--- config.mk ---
export PLATFORM = ihp-sg13g2
export DESIGN_NAME = axi_lite_initiator
export DESIGN_NICKNAME = d
export VERILOG_FILES = /design/src/rtl/axi_lite_initiator.sv
export SDC_FILE = /design/constraint.sdc
export NUM_CORES = 1
export LEC_CHECK = 0
export BUFFER_PORTS_ARGS = -buffer_cell sg13g2_buf_4
export CAP_MARGIN = 0
export CELL_PAD_IN_SITES_DETAIL_PLACEMENT = 0
export CELL_PAD_IN_SITES_GLOBAL_PLACEMENT = 1
export CORE_MARGIN = 24
export CORE_UTILIZATION = 35
export DETAILED_ROUTE_END_ITERATION = 12
export PLACE_DENSITY = 0.77
export SLEW_MARGIN = 20
export SYNTH_ARGS = -nofsm -noshare
export SYNTH_HDL_FRONTEND = slang
export SYNTH_SLANG_ARGS = --single-unit
--- constraint.sdc ---
create_clock -name clk -period 2.85 [get_ports clk]
set_clock_uncertainty 0.2 [all_clocks]
set_input_delay 0.57 -clock clk [delete_from_list [all_inputs] [get_ports clk]]
set_output_delay 0.57 -clock clk [all_outputs]
set_load 0.01 [all_outputs]
--- src/rtl/axi_lite_initiator.sv ---
`default_nettype none
// ============================================================================
// Module      : axi_lite_initiator
// Description : Single-outstanding AXI4-Lite initiator. Turns one request
//               (read or write) from a valid/ready request port into an
//               AXI-Lite transaction and returns the captured response.
// Revision    : 1.0 - initial release
// ============================================================================
module axi_lite_initiator #(
    parameter int ADDR_WIDTH = 13,
    parameter int DATA_WIDTH = 32
) (
    input  logic                      clk,
    input  logic                      rstn,
    // request port
    input  logic                      req_valid,
    output logic                      req_ready,
    input  logic                      req_write,
    input  logic [ADDR_WIDTH-1:0]     req_addr,
    input  logic [DATA_WIDTH-1:0]     req_wdata,
    input  logic [DATA_WIDTH/8-1:0]   req_wstrb,
    // response port
    output logic                      rsp_valid,
    input  logic                      rsp_ready,
    output logic [DATA_WIDTH-1:0]     rsp_rdata,
    output logic [1:0]                rsp_resp,
    // AW channel
    output logic [ADDR_WIDTH-1:0]     m_axi_awaddr,
    output logic                      m_axi_awvalid,
    input  logic                      m_axi_awready,
    // W channel
    output logic [DATA_WIDTH-1:0]     m_axi_wdata,
    output logic [DATA_WIDTH/8-1:0]   m_axi_wstrb,
    output logic                      m_axi_wvalid,
    input  logic                      m_axi_wready,
    // B channel
    input  logic [1:0]                m_axi_bresp,
    input  logic                      m_axi_bvalid,
    output logic                      m_axi_bready,
    // AR channel
    output logic [ADDR_WIDTH-1:0]     m_axi_araddr,
    output logic                      m_axi_arvalid,
    input  logic                      m_axi_arready,
    // R channel
    input  logic [DATA_WIDTH-1:0]     m_axi_rdata,
    input  logic [1:0]                m_axi_rresp,
    input  logic                      m_axi_rvalid,
    output logic                      m_axi_rready
);

    localparam int c_STRB_WIDTH = DATA_WIDTH / 8;

    typedef enum logic [2:0] {
        IDLE    = 3'd0,
        WR_REQ  = 3'd1,
        WR_RESP = 3'd2,
        RD_REQ  = 3'd3,
        RD_DATA = 3'd4,
        RESP    = 3'd5
    } state_t;

    state_t                    r_state;
    logic                      r_req_ready;
    logic                      r_rsp_valid;
    logic [DATA_WIDTH-1:0]     r_rsp_rdata;
    logic [1:0]                r_rsp_resp;
    logic [ADDR_WIDTH-1:0]     r_awaddr;
    logic                      r_awvalid;
    logic [DATA_WIDTH-1:0]     r_wdata;
    logic [c_STRB_WIDTH-1:0]   r_wstrb;
    logic                      r_wvalid;
    logic                      r_bready;
    logic [ADDR_WIDTH-1:0]     r_araddr;
    logic                      r_arvalid;
    logic                      r_rready;

    // An AW or W beat counts as done once it has handshaken, either in an
    // earlier cycle (valid already dropped) or in the current one.
    logic w_aw_done;
    logic w_w_done;
    assign w_aw_done = !r_awvalid || m_axi_awready;
    assign w_w_done  = !r_wvalid  || m_axi_wready;

    assign req_ready     = r_req_ready;
    assign rsp_valid     = r_rsp_valid;
    assign rsp_rdata     = r_rsp_rdata;
    assign rsp_resp      = r_rsp_resp;
    assign m_axi_awaddr  = r_awaddr;
    assign m_axi_awvalid = r_awvalid;
    assign m_axi_wdata   = r_wdata;
    assign m_axi_wstrb   = r_wstrb;
    assign m_axi_wvalid  = r_wvalid;
    assign m_axi_bready  = r_bready;
    assign m_axi_araddr  = r_araddr;
    assign m_axi_arvalid = r_arvalid;
    assign m_axi_rready  = r_rready;

    // Transaction FSM; every output is updated here so all of them are registered.
    always_ff @(posedge clk or negedge rstn) begin
        if (!rstn) begin
            r_state     <= IDLE;
            r_req_ready <= 1'b0;
            r_rsp_valid <= 1'b0;
            r_rsp_rdata <= '0;
            r_rsp_resp  <= 2'b00;
            r_awaddr    <= '0;
            r_awvalid   <= 1'b0;
            r_wdata     <= '0;
            r_wstrb     <= '0;
            r_wvalid    <= 1'b0;
            r_bready    <= 1'b0;
            r_araddr    <= '0;
            r_arvalid   <= 1'b0;
            r_rready    <= 1'b0;
        end else begin
            case (r_state)
                IDLE: begin
                    r_req_ready <= 1'b1;
                    if (req_valid && r_req_ready) begin
                        r_req_ready <= 1'b0;
                        if (req_write) begin
                            r_awaddr  <= req_addr;
                            r_wdata   <= req_wdata;
                            r_wstrb   <= req_wstrb;
                            r_awvalid <= 1'b1;
                            r_wvalid  <= 1'b1;
                            r_state   <= WR_REQ;
                        end else begin
                            r_araddr  <= req_addr;
                            r_arvalid <= 1'b1;
                            r_state   <= RD_REQ;
                        end
                    end
                end
                WR_REQ: begin
                    // AW and W retire independently; move on once both are through.
                    if (r_awvalid && m_axi_awready) begin
                        r_awvalid <= 1'b0;
                    end
                    if (r_wvalid && m_axi_wready) begin
                        r_wvalid <= 1'b0;
                    end
                    if (w_aw_done && w_w_done) begin
                        r_bready <= 1'b1;
                        r_state  <= WR_RESP;
                    end
                end
                WR_RESP: begin
                    if (m_axi_bvalid) begin
                        r_bready    <= 1'b0;
                        r_rsp_resp  <= m_axi_bresp;
                        r_rsp_rdata <= '0;
                        r_rsp_valid <= 1'b1;
                        r_state     <= RESP;
                    end
                end
                RD_REQ: begin
                    if (m_axi_arready) begin
                        r_arvalid <= 1'b0;
                        r_rready  <= 1'b1;
                        r_state   <= RD_DATA;
                    end
                end
                RD_DATA: begin
                    if (m_axi_rvalid) begin
                        r_rready    <= 1'b0;
                        r_rsp_rdata <= m_axi_rdata;
                        r_rsp_resp  <= m_axi_rresp;
                        r_rsp_valid <= 1'b1;
                        r_state     <= RESP;
                    end
                end
                RESP: begin
                    if (rsp_ready) begin
                        r_rsp_valid <= 1'b0;
                        r_req_ready <= 1'b1;
                        r_state     <= IDLE;
                    end
                end
                default: begin
                    r_state <= IDLE;
                end
            endcase
        end
    end

endmodule
`default_nettype wire

==> metrics.txt <==
Pwr Total 6.306 mW; via count 3138; Worst setup startpoint r_state[1]$_DFFE_PN0P_; Mapped Nets 413; Syn Inst Count 318; WL Metal4 148 microns; post-synthesis cell area 7691 sq um; Simple-Gate Fraction of Synth Area 4.223%; Slew headroom 84.41%; R2R depth 8; syn_area_per_cell 24.19 sq um; count of final max-slew check failures 0; Metal3 WL 7.766 mm; die area 38510 sq um; Hold Fails Final Rpt 0; CP arrival 1750 ps; share of power burned in registers 51.5%; dpl cell area 10630 sq um; failing checks fanout limit; Wirelength per Cell 33.89 microns; compound-cell area share of the yosys netlist 6.872%; Min-Delay Path Class reg -> reg; wl on Metal2 11.05 mm; post-synthesis mux area share 15.57%; Critical Path Source Type flip-flop; pins over their fanout limit 1; initial antenna violation count 0; Metal3 Use GR 9.757%; Ant. Diodes 0; gr busiest metal Metal2; Yosys top cell area share 67.53%; Final nets 651; maxcap violations 0; RePlAce Congestion 0.5506; most common flop cell mapped by yosys dfrbpq_1; top cells by count, synth 106 x dfrbpq_1, 66 x mux2_1, 43 x inv_1; Clock power frac 20.2%; peak supply drop 0.007192 V; Period minus WS final 1773 ps; remaining global-route overflow 0; Finished Core Util 53.73%; Well Taps 0; ranking of synthesized cells by area dfrbpq_1 68%, mux2_1 16%, a22oi_1 4.9%; H-tree Lvls 4; share of layout cells above drive strength 1 38.75%; TritonCTS clock tree built; setup slack, reg-to-reg 1080 ps; Slew @ Worst Pin 390.8 ps; worst r2r dst rsp_rdata[15]$_DFFE_PN0P_; kind of critical path reg -> reg; Die Y-Extent 196.2 microns; Num Clock Sinks 106; total track usage 6.645%; status finished, violations left; fin area 11410 sq um; Routed Antenna Nets 0; Initial Util 36.22%; Fmax achieved 564.1 MHz; post-synthesis sequential area ratio 67.53%; hold-fix buffer count after cts 0; later-pin clock latency in the skew report 290 ps; Metal2 usage 17.71%; LEAKAGE 715.0 nW; unrepaired setup endpoints after global routing no; postcts setup bufs 0; Yosys cell types 21; internal power 4.916 mW; die span in x 196.2 microns; total wire length 18.98 mm; Area growth, synth to finish 48.36%; xor and xnor area share after synthesis 0%; # setup viols final 0; core footprint 21240 sq um; crit path capture rsp_rdata[15]$_DFFE_PN0P_; r2r startpoint r_state[1]$_DFFE_PN0P_; logic gate share of total power 28.3%; clock buffer depth 2; # DRC 0; num rows 38; largest family of logic cells by synthesized area multiplexers; crit end category flip-flop; DP Wirelength 16.01 mm; CTS Buf Count 17; setup_tns 0 ps; buffers added on ports 197; final period utilization 62.20%; vias in the first global route 3484; Crit Path Max Fanout 8; WP data required 2830 ps; Net Sw Frac 22.04%; global-route Metal4 utilization 0%; maximum number of pins on one net before global-route repair 17; Yosys top cell by area dfrbpq_1; Avg Vias per Cell 5.604; initial drt markers 175; first-pass GRT wire length 27.92 mm; CTS resizes 0; root buf cell buf_8; most numerous cell in the Yosys netlist dfrbpq_1; Synth Register Bits 106; Worst-path clk slew 30 ps; Synth Warn # 1; drt pass-1 iters 4; I/O pin total 198; P_sw 1.389 mW; Power per Cell Area 552.6 nW/um^2
-- through the flow --
step / worst slack (ps) / instances / hold WS (ps)
2_1_floorplan: 1274 / 318 / 97.00
3_5_place_dp: 838.3 / 537 / 94.92
6_report: 1077 / 560 / 108.4
3_3_place_gp: 922.8 / 537 / 93.75
4_1_cts: 1082 / 560 / 104.4
5_1_grt: 932.8 / 560 / 117.7
-- worst max-delay path, cell delays in order, from the launching register on --
cell	delay [ps]
dfrbpq_1	260
buf_1	180
nand3b_1	180
a21o_1	230
buf_1	170
buf_1	130
buf_1	160
a22oi_1	120
inv_1	40
-- flip-flops by register name (all words and copies together), names as in the netlist --
name / count
m_axi_wvalid: 1
m_axi_awvalid: 1
rsp_resp: 2
m_axi_rready: 1
m_axi_wdata: 32
rsp_valid: 1
m_axi_arvalid: 1
req_ready: 1
rsp_rdata: 32
m_axi_awaddr: 13
m_axi_wstrb: 4
m_axi_araddr: 13
m_axi_bready: 1
r_state: 3
-- layout make-up --
| cell class | count | area [sq um] |
|---|---|---|
| fill | 1143 | 9825 |
| multi-input combinational | 151 | 2052 |
| clock buffer | 17 | 749.3 |
| timing repair buffer | 237 | 3150 |
| inverter | 43 | 234.1 |
| sequential | 106 | 5193 |
| clock inverter | 6 | 32.66 |
-- cell families after synthesis --
family | after synthesis
AOI/OAI and AO/OA | 51
buffers and inverters | 61
DFF | 106
muxes | 66
and+or+nand+nor | 34
-- metal layers --
| metal | up-vias | part of all wire, % |
|---|---|---|
| Metal1 | 1657 | - |
| Metal2 | 1434 | 58 |
| Metal3 | 41 | 41 |
| Metal4 | 6 | 0.78 |
| Metal5 | - | 0.047 |
-- power groups by stage --
| stage | logic [mW] | clock network [mW] | registers (mW) |
|---|---|---|---|
| 4_1_cts | 1.82 | 1.30 | 3.26 |
| 2_1_floorplan | 0.637 | 0 | 3.33 |
| 3_5_place_dp | 1.83 | 0 | 3.26 |
| 3_3_place_gp | 1.80 | 0 | 3.27 |
| 5_1_grt | 1.93 | 1.35 | 3.32 |
| 6_report | 1.78 | 1.28 | 3.25 |
-- cells in the final DEF, fill, tap and decap left out --
| cell type | n |
|---|---|
| mux2_1 | 66 |
| inv_1 | 49 |
| nor4_2 | 1 |
| dfrbpq_1 | 106 |
| buf_8 | 1 |
| and2_1 | 3 |
| buf_1 | 40 |
| or2_1 | 2 |
| nor3_2 | 2 |
| nand2_1 | 8 |
| nand2b_1 | 5 |
| nand4_1 | 4 |
| a21o_1 | 1 |
| nor2b_1 | 1 |
| a21oi_1 | 6 |
| buf_4 | 197 |
| nor2_1 | 6 |
| o21ai_1 | 9 |
| buf_16 | 16 |
| nand3b_1 | 2 |
| a22oi_1 | 35 |
-- how the worst min path moves through the flow --
stage	start	endpoint	cells past startpoint
final	req_ready$_DFFE_PN0P_	req_ready$_DFFE_PN0P_	2
after global routing	rsp_valid$_DFFE_PN0P_	rsp_valid$_DFFE_PN0P_	2
after CTS	req_ready$_DFFE_PN0P_	req_ready$_DFFE_PN0P_	2
after detailed placement	req_ready$_DFFE_PN0P_	req_ready$_DFFE_PN0P_	2
after global placement	m_axi_rready$_DFFE_PN0P_	m_axi_rready$_DFFE_PN0P_	2
after floorplan	req_ready$_DFFE_PN0P_	req_ready$_DFFE_PN0P_	2
Power figures use the tool's default switching activity.
